--- src/rtl/pc_gen.sv ---
// Program-counter generator for the IF stage: registered fetch PC, prioritised redirects, fetch handshake and WFI halt.
// Optional misaligned-target trap is enabled by defining PC_MISALIGN_CHK_EN.
module pc_gen #(
    parameter int              PC_W      = 32,
    parameter logic [PC_W-1:0] RESET_VEC = '0
) (
    input  logic            clk,
    input  logic            rst_n,
    input  logic            stall,
    input  logic            br_en,
    input  logic            br_cond,
    input  logic [PC_W-1:0] br_target,
    input  logic            jal_en,
    input  logic [PC_W-1:0] jal_target,
    input  logic            jalr_en,
    input  logic [PC_W-1:0] jalr_base,
    input  logic [PC_W-1:0] jalr_off,
    input  logic            trap_en,
    input  logic [PC_W-1:0] trap_vec,
    input  logic            mret_en,
    input  logic [PC_W-1:0] mepc,
    input  logic            halt_req,
    input  logic            resume,
    input  logic            if_ready,
    output logic [PC_W-1:0] pc,
    output logic [PC_W-1:0] pc_add4,
    output logic            if_valid,
    output logic            redirect,
    output logic            misalign_exc,
    output logic [PC_W-1:0] bad_addr,
    output logic [1:0]      dbg_state_o
);

    // Handshake: a fetch at pc is consumed on a rising edge where if_valid && if_ready && !stall;
    // only then does the PC advance sequentially. Redirects flush and ignore if_ready.
    typedef enum logic [1:0] {
        ST_START = 2'd0,
        ST_RUN   = 2'd1,
        ST_HALT  = 2'd2
    } state_e;

    state_e          state_q, state_d;
    logic [PC_W-1:0] pc_q, pc_d;
    logic [PC_W-1:0] jalr_tgt;
    logic [PC_W-1:0] other_tgt;
    logic            run_go;
    logic            take_other;

`ifdef PC_MISALIGN_CHK_EN
    logic            exc_q, exc_d;
    logic [PC_W-1:0] bad_q, bad_d;
`endif

    always_comb begin
        pc_add4    = pc_q + PC_W'(4);
        jalr_tgt   = (jalr_base + jalr_off) & ~PC_W'(1);
        run_go     = (state_q == ST_RUN) && !stall;
        take_other = run_go && (mret_en || jalr_en || jal_en || (br_en && br_cond));
        redirect   = trap_en || take_other;
        if_valid   = (state_q == ST_RUN);

        if (mret_en)      other_tgt = mepc;
        else if (jalr_en) other_tgt = jalr_tgt;
        else if (jal_en)  other_tgt = jal_target;
        else              other_tgt = br_target;
    end

    always_comb begin
        state_d = state_q;
        pc_d    = pc_q;
`ifdef PC_MISALIGN_CHK_EN
        exc_d   = 1'b0;
        bad_d   = bad_q;
`endif
        if (trap_en) begin
            pc_d    = trap_vec;
            state_d = ST_RUN;
        end else if (take_other) begin
`ifdef PC_MISALIGN_CHK_EN
            // A target that is not word-aligned is diverted to the trap vector.
            if (other_tgt[1]) begin
                pc_d  = trap_vec;
                exc_d = 1'b1;
                bad_d = other_tgt;
            end else begin
                pc_d = other_tgt;
            end
`else
            pc_d = other_tgt & ~PC_W'(3);
`endif
        end else begin
            unique case (state_q)
                ST_START: state_d = ST_RUN;
                ST_RUN: begin
                    if (halt_req && !stall) begin
                        pc_d    = pc_add4;
                        state_d = ST_HALT;
                    end else if (if_valid && if_ready && !stall) begin
                        pc_d = pc_add4;
                    end
                end
                ST_HALT: begin
                    if (resume) state_d = ST_RUN;
                end
                default: state_d = ST_START;
            endcase
        end
    end

    always_ff @(posedge clk) begin
        if (!rst_n) begin
            state_q <= ST_START;
            pc_q    <= RESET_VEC;
`ifdef PC_MISALIGN_CHK_EN
            exc_q   <= 1'b0;
            bad_q   <= '0;
`endif
        end else begin
            state_q <= state_d;
            pc_q    <= pc_d;
`ifdef PC_MISALIGN_CHK_EN
            exc_q   <= exc_d;
            bad_q   <= bad_d;
`endif
        end
    end

    assign pc          = pc_q;
    assign dbg_state_o = state_q;

`ifdef PC_MISALIGN_CHK_EN
    assign misalign_exc = exc_q;
    assign bad_addr     = bad_q;
`else
    assign misalign_exc = 1'b0;
    assign bad_addr     = '0;
`endif

endmodule

--- config.mk ---
export PLATFORM = asap7
export DESIGN_NAME = pc_gen
export DESIGN_NICKNAME = d
export VERILOG_FILES = /design/src/rtl/pc_gen.sv
export SDC_FILE = /design/constraint.sdc
export NUM_CORES = 1
export LEC_CHECK = 0
export BUFFER_PORTS_ARGS = -buffer_cell BUFx4_ASAP7_75t_R
export CAP_MARGIN = 0
export CORE_MARGIN = 0.5
export CORE_UTILIZATION = 54
export CORNER = TC
export CTS_CLUSTER_SIZE = 28
export DETAILED_ROUTE_END_ITERATION = 7
export HOLD_SLACK_MARGIN = 8.0
export PLACE_DENSITY = 0.9
export SLEW_MARGIN = 20
export SYNTH_ARGS = -nofsm -noshare
export SYNTH_HDL_FRONTEND = slang
export SYNTH_SLANG_ARGS = --single-unit
--- constraint.sdc ---
# times in ps, capacitances in fF
create_clock -name clk -period 950 [get_ports clk]
set_clock_uncertainty 20 [all_clocks]
set_input_delay 95 -clock clk [delete_from_list [all_inputs] [get_ports clk]]
set_output_delay 95 -clock clk [all_outputs]
set_load 3 [all_outputs]
==> results.sh, run 1 <==
export IMPL_fin_ws_ps=271
export IMPL_crit_type="reg2out"
export IMPL_vdd_drop_max_mv=0.668
export IMPL_ant_nets=0
export IMPL_core_um2=154
export IMPL_portBuffers=265
export IMPL_pwr_share_seq_pct=22.4
export IMPL_async_flop_share_pct=0
export IMPL_synth_common_cells="AO21x1 (113), AND2x2 (97), BUFx2 (72)"
export IMPL_p_int_mw=0.147
export IMPL_die_h_um=13.5
export IMPL_drc=0
export IMPL_grt_max_degree=37
export IMPL_arrival_ps=564
export IMPL_status="finished clean"
export IMPL_grt_pass1_wl_mm=3.55
export IMPL_fin_area_um2=111
export IMPL_final_min_clock_period_ps=679
export IMPL_dp_slack_ps=339
export IMPL_cts_path_max_buffers=2
export IMPL_rsz0062_at_grt="false"
export IMPL_p_leak_nw=100
export IMPL_yosysSeqAreaShare_pct=11.8
export IMPL_insertion_delay_ps=56
export IMPL_required_ps=835
export IMPL_synth_area_leaders="DFFHQNx1 (12%), AO21x1 (12%), AND2x2 (10%), XOR2x2 (8.8%), XNOR2x2 (6.5%)"
export IMPL_finish_utilization_pct=71.7
export IMPL_synth_top_area_share_pct=11.8
export IMPL_synth_comb_area_leader="compound AO/OA/AOI/OAI gates"
export IMPL_cp_start_kind="flop"
export IMPL_dr_pass1_iters=4
export IMPL_finalHoldViolations=0
export IMPL_synth_top_cell_by_area="DFFHQNx1"
export IMPL_cts_root_buf="BUFx4"
export IMPL_cellPowerDensity_nw_per_um2=2050
export IMPL_setup_viol=0
export IMPL_h_tree_depth=2
export IMPL_ys_types=34
export IMPL_tightest_slew_ps=209
export IMPL_path_clk_slew_ps=22
export IMPL_cts_resized_gates=0
export IMPL_std_cell_rows=46
export IMPL_hold_ws_ps=46.0
export IMPL_vias_per_cell=7.52
export IMPL_critPathMaxFanout=7
export IMPL_fin_nets=1195
export IMPL_cts_hold_fix_buffers=0
export IMPL_n_antenna_cell=0
export IMPL_synth_avg_cell_area_um2=0.111
export IMPL_synth_flop_cell="DFFHQNx1"
export IMPL_fmax_mhz=1470
export IMPL_fin_cells=1084
export IMPL_num_fill_cells=848
export IMPL_pwr_share_comb_pct=64.5
export IMPL_cts_buffers=5
export IMPL_swShare_pct=35.1
export IMPL_dp_hpwl_mm=1.92
export IMPL_synth_adder_area_share_pct=4.69
export IMPL_grt_usage_pct=15.2
export IMPL_power_mw=0.227
export IMPL_placed_cells=1076
export IMPL_mappedNetlistArea_um2=84.0
export IMPL_placed_area_um2=110
export IMPL_die_area_um2=181
export IMPL_cts_setup_buffers=0
export IMPL_drt_wl_total_mm=2.31
export IMPL_slew_violations=0
export IMPL_synthCells=760
export IMPL_period_share_pct=71.4
export IMPL_cts_tree="done"
export IMPL_min_path_type="reg2reg"
export IMPL_synthToLayoutAreaGrowth_pct=31.7
export IMPL_die_w_um=13.5
export IMPL_grt_pass1_vias=7583
export IMPL_cap_viol_max_count=0
export IMPL_synthXorXnorAreaFrac_pct=15.3
export IMPL_yosysMostFrequentCell="AO21x1"
export IMPL_grt_overflow_total=0
export IMPL_cts_sink_count=34
export IMPL_endpoint_kind="output pin"
export IMPL_drtIter0Drc=208
export IMPL_setup_tns_ps=0
export IMPL_synth_simple_area_share_pct=22.0
export IMPL_p_switching_mw=0.0797
export IMPL_start_util_pct=54.5
export IMPL_ys_warn_count=1
export IMPL_place_gp_congestion=0.605
export IMPL_relSlewSlack_pct=34.7
export IMPL_p_clk_share_pct=13.2
export IMPL_drive_gt1_share_pct=62.2
export IMPL_routedWlPerCell_um=2.13
export IMPL_ios=305
export IMPL_synth_compound_area_share_pct=37.4
export IMPL_via_count=8150
export IMPL_synth_seq_cells=34
==> final timing paths <==
| kind | slack [ps] | start | cells past startpoint | end |
|---|---|---|---|---|
| min reg2reg | 46 | pc[0]$_SDFFE_PN0P_ | 2 | pc[0]$_SDFFE_PN0P_ |
| max | 271 | pc[2]$_SDFFE_PN0P_ | 9 | pc_add4[31] |
| min | 46 | pc[0]$_SDFFE_PN0P_ | 2 | pc[0]$_SDFFE_PN0P_ |
| max reg2reg | 390 | pc[2]$_SDFFE_PN0P_ | 10 | pc[31]$_SDFFE_PN0P_ |
==> cells by family (layout without fill, tap and decap cells) <==
group                    Yosys count  in the layout
flip-flops                        34             34
AO/OA/AOI/OAI                    286            286
buffers and inverters            121            321
AND/OR/NAND/NOR                  208            208
XOR/XNOR                          80             80
adder cells (fa/ha/maj)           30             30
other                              1             33
==> per-layer routing <==
metal / wire length [um] / vias to the layer above / GRT usage, %
M4: 324 / 206 / 3.25
M1: - / 3124 / -
M7: 0 / - / 0
M6: 0 / 0 / 0
M3: 1020 / 707 / 28.8
M2: 789 / 4113 / 35.2
M5: 178 / 0 / 6.80
==> flip-flops by register name, indices dropped and copies added, names as in the netlist <==
| name | flops |
|---|---|
| pc | 32 |
| dbg_state_o | 2 |
==> cells in the final DEF, fill, tap and decap left out, types with 5 or more instances in the layout <==
cell type	n
BUFx4	270
AO21x1	113
AND2x2	97
OA21x2	53
INVx1	48
XOR2x2	46
OA211x2	46
XNOR2x2	34
DFFHQNx1	34
TIELOx1	33
MAJx2	30
OR3x1	27
AND3x1	25
AO221x1	25
OR2x2	24
NAND2x1	16
OAI21x1	13
AND4x1	7
AOI21x1	7
AO22x1	6
AO32x1	6
NOR2x1	5
==> worst max-delay path, cell delays in order (launching register included) <==
cell	delay [ps]
DFFHQNx1	70
OR5x1	61
OR4x1	58
OR4x1	64
OR4x1	56
OR3x1	42
OR3x1	44
OR3x1	47
XNOR2x2	35
BUFx4	26
==> final cells by class <==
class | count | area, um^2 | area share (%)
multi-input cells | 604 | 66.6 | 60.2
repair buffers | 265 | 27.0 | 24.4
flip-flops and latches | 34 | 9.91 | 8.96
well taps | 92 | 2.68 | 2.42
inverters | 48 | 2.10 | 1.90
tie cells | 33 | 1.44 | 1.30
clock buffers | 8 | 0.860 | 0.777
==> power groups by stage <==
| stage | Sequential [mW] | Clock [mW] | Combinational [mW] |
|---|---|---|---|
| floorplan | 0.0520 | 0 | 0.102 |
| global placement | 0.0523 | 0 | 0.145 |
| detailed placement | 0.0523 | 0 | 0.146 |
| CTS | 0.0508 | 0.0297 | 0.146 |
| global route | 0.0511 | 0.0311 | 0.152 |
| finish | 0.0508 | 0.0299 | 0.146 |
Note: power is estimated with default switching activity, not from simulation.
==> run 2, diff against run 1 <==
--- a/config.mk
+++ b/config.mk
@@ -8,12 +8,12 @@
 export BUFFER_PORTS_ARGS = -buffer_cell BUFx4_ASAP7_75t_R
 export CAP_MARGIN = 0
 export CORE_MARGIN = 0.5
-export CORE_UTILIZATION = 54
+export CORE_UTILIZATION = 45
 export CORNER = TC
 export CTS_CLUSTER_SIZE = 28
 export DETAILED_ROUTE_END_ITERATION = 7
 export HOLD_SLACK_MARGIN = 8.0
-export PLACE_DENSITY = 0.9
+export PLACE_DENSITY = 0.8
 export SLEW_MARGIN = 20
 export SYNTH_ARGS = -nofsm -noshare
 export SYNTH_HDL_FRONTEND = slang
==> constraint.sdc (replaced) <==
# times in ps, capacitances in fF
create_clock -name clk -period 620 [get_ports clk]
set_clock_uncertainty 20 [all_clocks]
set_input_delay 62 -clock clk [delete_from_list [all_inputs] [get_ports clk]]
set_output_delay 62 -clock clk [all_outputs]
set_load 3 [all_outputs]
==> results.sh, run 2 (synthesis results as in run 1) <==
export IMPL_layout_commonest_cell="BUFx4"
export IMPL_ant_nets=0
export IMPL_cap_viol_max_count=0
export IMPL_fmax_mhz=1670
export IMPL_reg2reg_slack_ps=108
export IMPL_die_h_um=14.7
export IMPL_std_cell_rows=50
export IMPL_slew_violations=0
export IMPL_grt_overflow_total=0
export IMPL_setup_tns_ps=0
export IMPL_rsz0062_at_grt="false"
export IMPL_cts_root_buf="BUFx4"
export IMPL_largest_register_ffs=32
export IMPL_final_cell_mix="BUFx4 (270), AO21x1 (113), AND2x2 (97)"
export IMPL_die_w_um=14.7
export IMPL_final_min_clock_period_ps=599
export IMPL_h_tree_depth=2
export IMPL_hold_path_endpoint="pc[1]$_SDFFE_PN0P_"
export IMPL_regArea_um2=9.91
export IMPL_routedWlPerCell_um=2.18
export IMPL_grt_usage_pct=13.1
export IMPL_synthToLayoutAreaGrowth_pct=33.2
export IMPL_required_ps=538
export IMPL_die_area_um2=215
export IMPL_crit_family="simple AND/OR/NAND/NOR gates"
export IMPL_grt_pass1_wl_mm=3.60
export IMPL_core_um2=184
export IMPL_status="finished clean"
export IMPL_cts_buffers=5
export IMPL_finalHoldViolations=0
export IMPL_min_from="trap_vec[1]"
export IMPL_cts_tree="done"
export IMPL_cp_start_kind="flop"
export IMPL_place_gp_congestion=0.620
export IMPL_setup_viol=0
export IMPL_critPathMaxFanout=5
export IMPL_endpoint_kind="output pin"
export IMPL_portBuffers=265
export IMPL_vias_per_cell=7.39
export IMPL_dr_pass1_iters=4
export IMPL_vdd_drop_max_mv=1.14
export IMPL_insertion_delay_ps=57
export IMPL_relSlewSlack_pct=33.5
export IMPL_cts_resized_gates=0
export IMPL_path_clk_slew_ps=21
export IMPL_cts_path_max_buffers=2
export IMPL_min_path_type="in2reg"
export IMPL_drt_wl_total_mm=2.41
export IMPL_tightest_slew_ps=213
export IMPL_dp_hpwl_mm=1.98
export IMPL_slowest_delay_ps=62
export IMPL_cellPowerDensity_nw_per_um2=3180
export IMPL_grt_pass1_vias=7420
export IMPL_fin_nets=1205
export IMPL_placed_area_um2=110
export IMPL_arrival_ps=517
export IMPL_drtIter0Drc=193
export IMPL_cp_slowest_cell="DFFHQNx1"
export IMPL_crit_type="reg2out"
export IMPL_ios=305
export IMPL_p_leak_nw=102
export IMPL_grt_max_degree=37
export IMPL_drive_gt1_share_pct=62.6
export IMPL_multi_input_area_um2=66.6
export IMPL_rr_worst_depth=10
export IMPL_fin_area_um2=112
export IMPL_worst_r2r_endpoint="pc[31]$_SDFFE_PN0P_"
export IMPL_period_share_pct=96.7
export IMPL_reg2reg_from="pc[3]$_SDFFE_PN0P_"
export IMPL_whs_path_depth=3
export IMPL_drc=0
export IMPL_via_count=8142
export IMPL_num_fill_cells=1052
export IMPL_path_cells="OR5x1, OR4x1, OR4x1, OR4x1, OR3x1, OR3x1, OR3x1, XNOR2x2, BUFx4"
export IMPL_cts_sink_count=34
export IMPL_start_util_pct=45.7
export IMPL_n_antenna_cell=0
export IMPL_critPathBufInv=1
==> run 2: timing repair <==
| item | 4_1_cts | 5_1_grt |
|---|---|---|
| setup endpoints to repair | 0 | 2 |
| setup buffers | 0 | 6 |
| hold buffers | 0 | 0 |
==> run 2: layer usage <==
| metal | global-route usage (%) | routed length, um |
|---|---|---|
| M5 | 5.13 | 173 |
| M3 | 24.6 | 1050 |
| M7 | 0 | 0 |
| M6 | 0 | 0 |
| M2 | 31.0 | 867 |
| M4 | 3.24 | 315 |
==> run 2: how the worst max path moves through the flow <==
stage,from,endpoint,slack (ps),cells after the start
2_1_floorplan,pc[2]$_SDFFE_PN0P_,pc_add4[31],81,9
3_3_place_gp,pc[2]$_SDFFE_PN0P_,pc_add4[31],71,9
3_5_place_dp,pc[2]$_SDFFE_PN0P_,pc_add4[31],67,9
4_1_cts,pc[2]$_SDFFE_PN0P_,pc_add4[31],4,9
5_1_grt,pc[3]$_SDFFE_PN0P_,pc_add4[31],10,9
6_report,pc[3]$_SDFFE_PN0P_,pc_add4[31],21,9
==> run 2: per-stage QoR <==
| stage | util, % | hold slack, ps | power, mW | cells | setup slack (ps) |
|---|---|---|---|---|---|
| 2_1_floorplan | - | 43.5 | 0.236 | 792 | 81.3 |
| 3_3_place_gp | 60.1 | 45.5 | 0.304 | 1088 | 71.4 |
| 3_5_place_dp | 60.1 | 47.1 | 0.304 | 1088 | 67.4 |
| 4_1_cts | 60.6 | 13.9 | 0.355 | 1096 | 3.68 |
| 5_1_grt | 60.9 | 13.8 | 0.367 | 1102 | 9.88 |
| 6_report | 60.9 | 14.1 | 0.356 | 1102 | 20.6 |
==> run 2: final cells by class <==
cell class	count	share of cell area (%)
Clock buffer	7	0.821
Tap cell	100	2.61
Timing Repair Buffer	275	25.0
Multi-Input combinational cell	604	59.5
Tie cell	33	1.29
Sequential cell	34	8.86
Inverter	48	1.88
Clock inverter	1	0.0652
==> run 2: power by group <==
| part | internal (mW) | switching [mW] | total (mW) |
|---|---|---|---|
| Sequential | 0.0720 | 0.00565 | 0.0776 |
| Clock | 0.0287 | 0.0237 | 0.0523 |
| Combinational | 0.131 | 0.0944 | 0.226 |
| Total | 0.232 | 0.124 | 0.356 |
==> run 2: worst reg2reg max path, stage by stage, from the launching register on <==
cell and delay, ps:
DFFHQNx1 62, OR5x1 60, OR4x1 50, OR4x1 45, OR4x1 48, OR3x1 41
OR3x1 45, OR3x1 49, OR3x1 35, AO21x1 20, OA211x2 35
==> run 3, diff against run 2 <==
--- a/config.mk
+++ b/config.mk
@@ -5,15 +5,16 @@
 export SDC_FILE = /design/constraint.sdc
 export NUM_CORES = 1
 export LEC_CHECK = 0
+export ABC_AREA = 0
 export BUFFER_PORTS_ARGS = -buffer_cell BUFx4_ASAP7_75t_R
 export CAP_MARGIN = 0
-export CORE_MARGIN = 0.5
-export CORE_UTILIZATION = 45
+export CORE_MARGIN = 1.5
+export CORE_UTILIZATION = 50
 export CORNER = TC
 export CTS_CLUSTER_SIZE = 28
 export DETAILED_ROUTE_END_ITERATION = 7
 export HOLD_SLACK_MARGIN = 8.0
-export PLACE_DENSITY = 0.8
+export PLACE_DENSITY = 0.84
 export SLEW_MARGIN = 20
 export SYNTH_ARGS = -nofsm -noshare
 export SYNTH_HDL_FRONTEND = slang
==> constraint.sdc (replaced) <==
# times in ps, capacitances in fF
create_clock -name clk -period 648 [get_ports clk]
set_clock_uncertainty 20 [all_clocks]
set_input_delay 64.8 -clock clk [delete_from_list [all_inputs] [get_ports clk]]
set_output_delay 64.8 -clock clk [all_outputs]
set_load 3 [all_outputs]
==> results.sh, run 3 (synthesis results as in run 1) <==
export IMPL_final_min_clock_period_ps=635
export IMPL_die_w_um=16.0
export IMPL_drtIter0Drc=195
export IMPL_routedWlPerCell_um=2.42
export IMPL_vias_per_cell=7.56
export IMPL_worst_r2r_endpoint="pc[31]$_SDFFE_PN0P_"
export IMPL_num_fill_cells=1014
export IMPL_drc=0
export IMPL_finalHoldViolations=0
export IMPL_start_util_pct=51.3
export IMPL_cts_tree="done"
export IMPL_critPathMaxFanout=7
export IMPL_dr_pass1_iters=4
export IMPL_required_ps=563
export IMPL_core_um2=164
export IMPL_layout_commonest_cell="BUFx4"
export IMPL_largest_register_ffs=32
export IMPL_h_tree_depth=2
export IMPL_min_from="trap_vec[0]"
export IMPL_crit_type="reg2out"
export IMPL_n_antenna_cell=0
export IMPL_p_leak_nw=101
export IMPL_rr_worst_depth=10
export IMPL_fin_nets=1201
export IMPL_min_path_type="in2reg"
export IMPL_status="finished clean"
export IMPL_ant_nets=0
export IMPL_grt_pass1_vias=7525
export IMPL_arrival_ps=550
export IMPL_drive_gt1_share_pct=62.5
export IMPL_placed_area_um2=110
export IMPL_portBuffers=265
export IMPL_fmax_mhz=1570
export IMPL_drt_wl_total_mm=2.65
export IMPL_cap_viol_max_count=0
export IMPL_cts_root_buf="BUFx4"
export IMPL_tightest_slew_ps=216
export IMPL_fin_area_um2=111
export IMPL_cts_buffers=5
export IMPL_period_share_pct=98.0
export IMPL_grt_pass1_wl_mm=4.00
export IMPL_setup_tns_ps=0
export IMPL_slew_violations=0
export IMPL_cts_sink_count=34
export IMPL_die_h_um=16.0
export IMPL_ios=305
export IMPL_synthToLayoutAreaGrowth_pct=32.4
export IMPL_hold_path_endpoint="pc[0]$_SDFFE_PN0P_"
export IMPL_dp_hpwl_mm=2.24
export IMPL_cellPowerDensity_nw_per_um2=3010
export IMPL_die_area_um2=255
export IMPL_endpoint_kind="output pin"
export IMPL_reg2reg_slack_ps=102
export IMPL_path_clk_slew_ps=21
export IMPL_place_gp_congestion=0.590
export IMPL_insertion_delay_ps=56
export IMPL_finish_utilization_pct=67.9
export IMPL_cts_path_max_buffers=2
export IMPL_reg2reg_from="pc[2]$_SDFFE_PN0P_"
export IMPL_grt_usage_pct=12.0
export IMPL_relSlewSlack_pct=32.6
export IMPL_via_count=8254
export IMPL_std_cell_rows=47
export IMPL_vdd_drop_max_mv=1.04
export IMPL_grt_max_degree=37
export IMPL_final_cell_mix="BUFx4 (270), AO21x1 (113), AND2x2 (97)"
export IMPL_grt_overflow_total=0
export IMPL_whs_path_depth=3
export IMPL_cp_start_kind="flop"
export IMPL_setup_viol=0
run 3: critical path, stage by stage (launching register included):
cell,delay [ps]
DFFHQNx1,66
OR5x1,58
OR4x1,57
OR4x2,63
OR4x1,51
OR3x1,41
OR3x1,45
OR3x1,48
XNOR2x2,35
BUFx4,26
run 3: how the worst max path moves through the flow:
stage	from	slack [ps]	depth (start not counted)	endpoint
floorplan	pc[2]$_SDFFE_PN0P_	107	9	pc_add4[31]
global placement	pc[2]$_SDFFE_PN0P_	74	9	pc_add4[31]
detailed placement	pc[2]$_SDFFE_PN0P_	71	9	pc_add4[31]
CTS	pc[2]$_SDFFE_PN0P_	6	9	pc_add4[31]
global route	pc[2]$_SDFFE_PN0P_	-0.7	9	pc_add4[31]
finish	pc[2]$_SDFFE_PN0P_	13	9	pc_add4[31]
run 3: layer usage:
layer | global-route usage (%) | vias to the layer above | wire (um)
M7 | 0 | - | 0
M6 | 0 | 0 | 0
M4 | 3.93 | 205 | 339
M5 | 7.40 | 0 | 271
M1 | - | 3136 | -
M3 | 20.8 | 674 | 1090
M2 | 26.8 | 4239 | 947
run 3: report_power, final:
part | switching [mW] | total (mW) | leakage [nW] | internal (mW)
logic | 0.0905 | 0.216 | 92.2 | 0.126
clock network | 0.0218 | 0.0442 | 1.01 | 0.0224
registers | 0.00540 | 0.0743 | 7.69 | 0.0689
total | 0.118 | 0.335 | 101 | 0.217
run 3: final cells by class:
type / instances / area (um^2) / area share (%)
timing repair buffer: 271 / 27.6 / 24.8
inverter: 48 / 2.10 / 1.89
sequential: 34 / 9.91 / 8.91
clock buffer: 8 / 0.860 / 0.773
tap: 94 / 2.74 / 2.46
multi-input combinational: 604 / 66.6 / 59.9
tie: 33 / 1.44 / 1.30
run 3: through the flow:
step | cells | setup slack (ps) | total power [mW] | hold WS (ps)
2_1_floorplan | 792 | 107 | 0.226 | 43.5
3_3_place_gp | 1081 | 74.3 | 0.291 | 45.3
3_5_place_dp | 1081 | 71.1 | 0.291 | 45.8
4_1_cts | 1089 | 5.70 | 0.333 | 15.8
5_1_grt | 1092 | -0.729 | 0.345 | 14.1
6_report | 1092 | 13.0 | 0.335 | 16.8
run 3: repair_timing:
item                       in CTS  in global routing
setup endpoints to repair       0                  2
resized for setup               0                  1
hold buffers                    0                  0
setup buffers                   0                  3
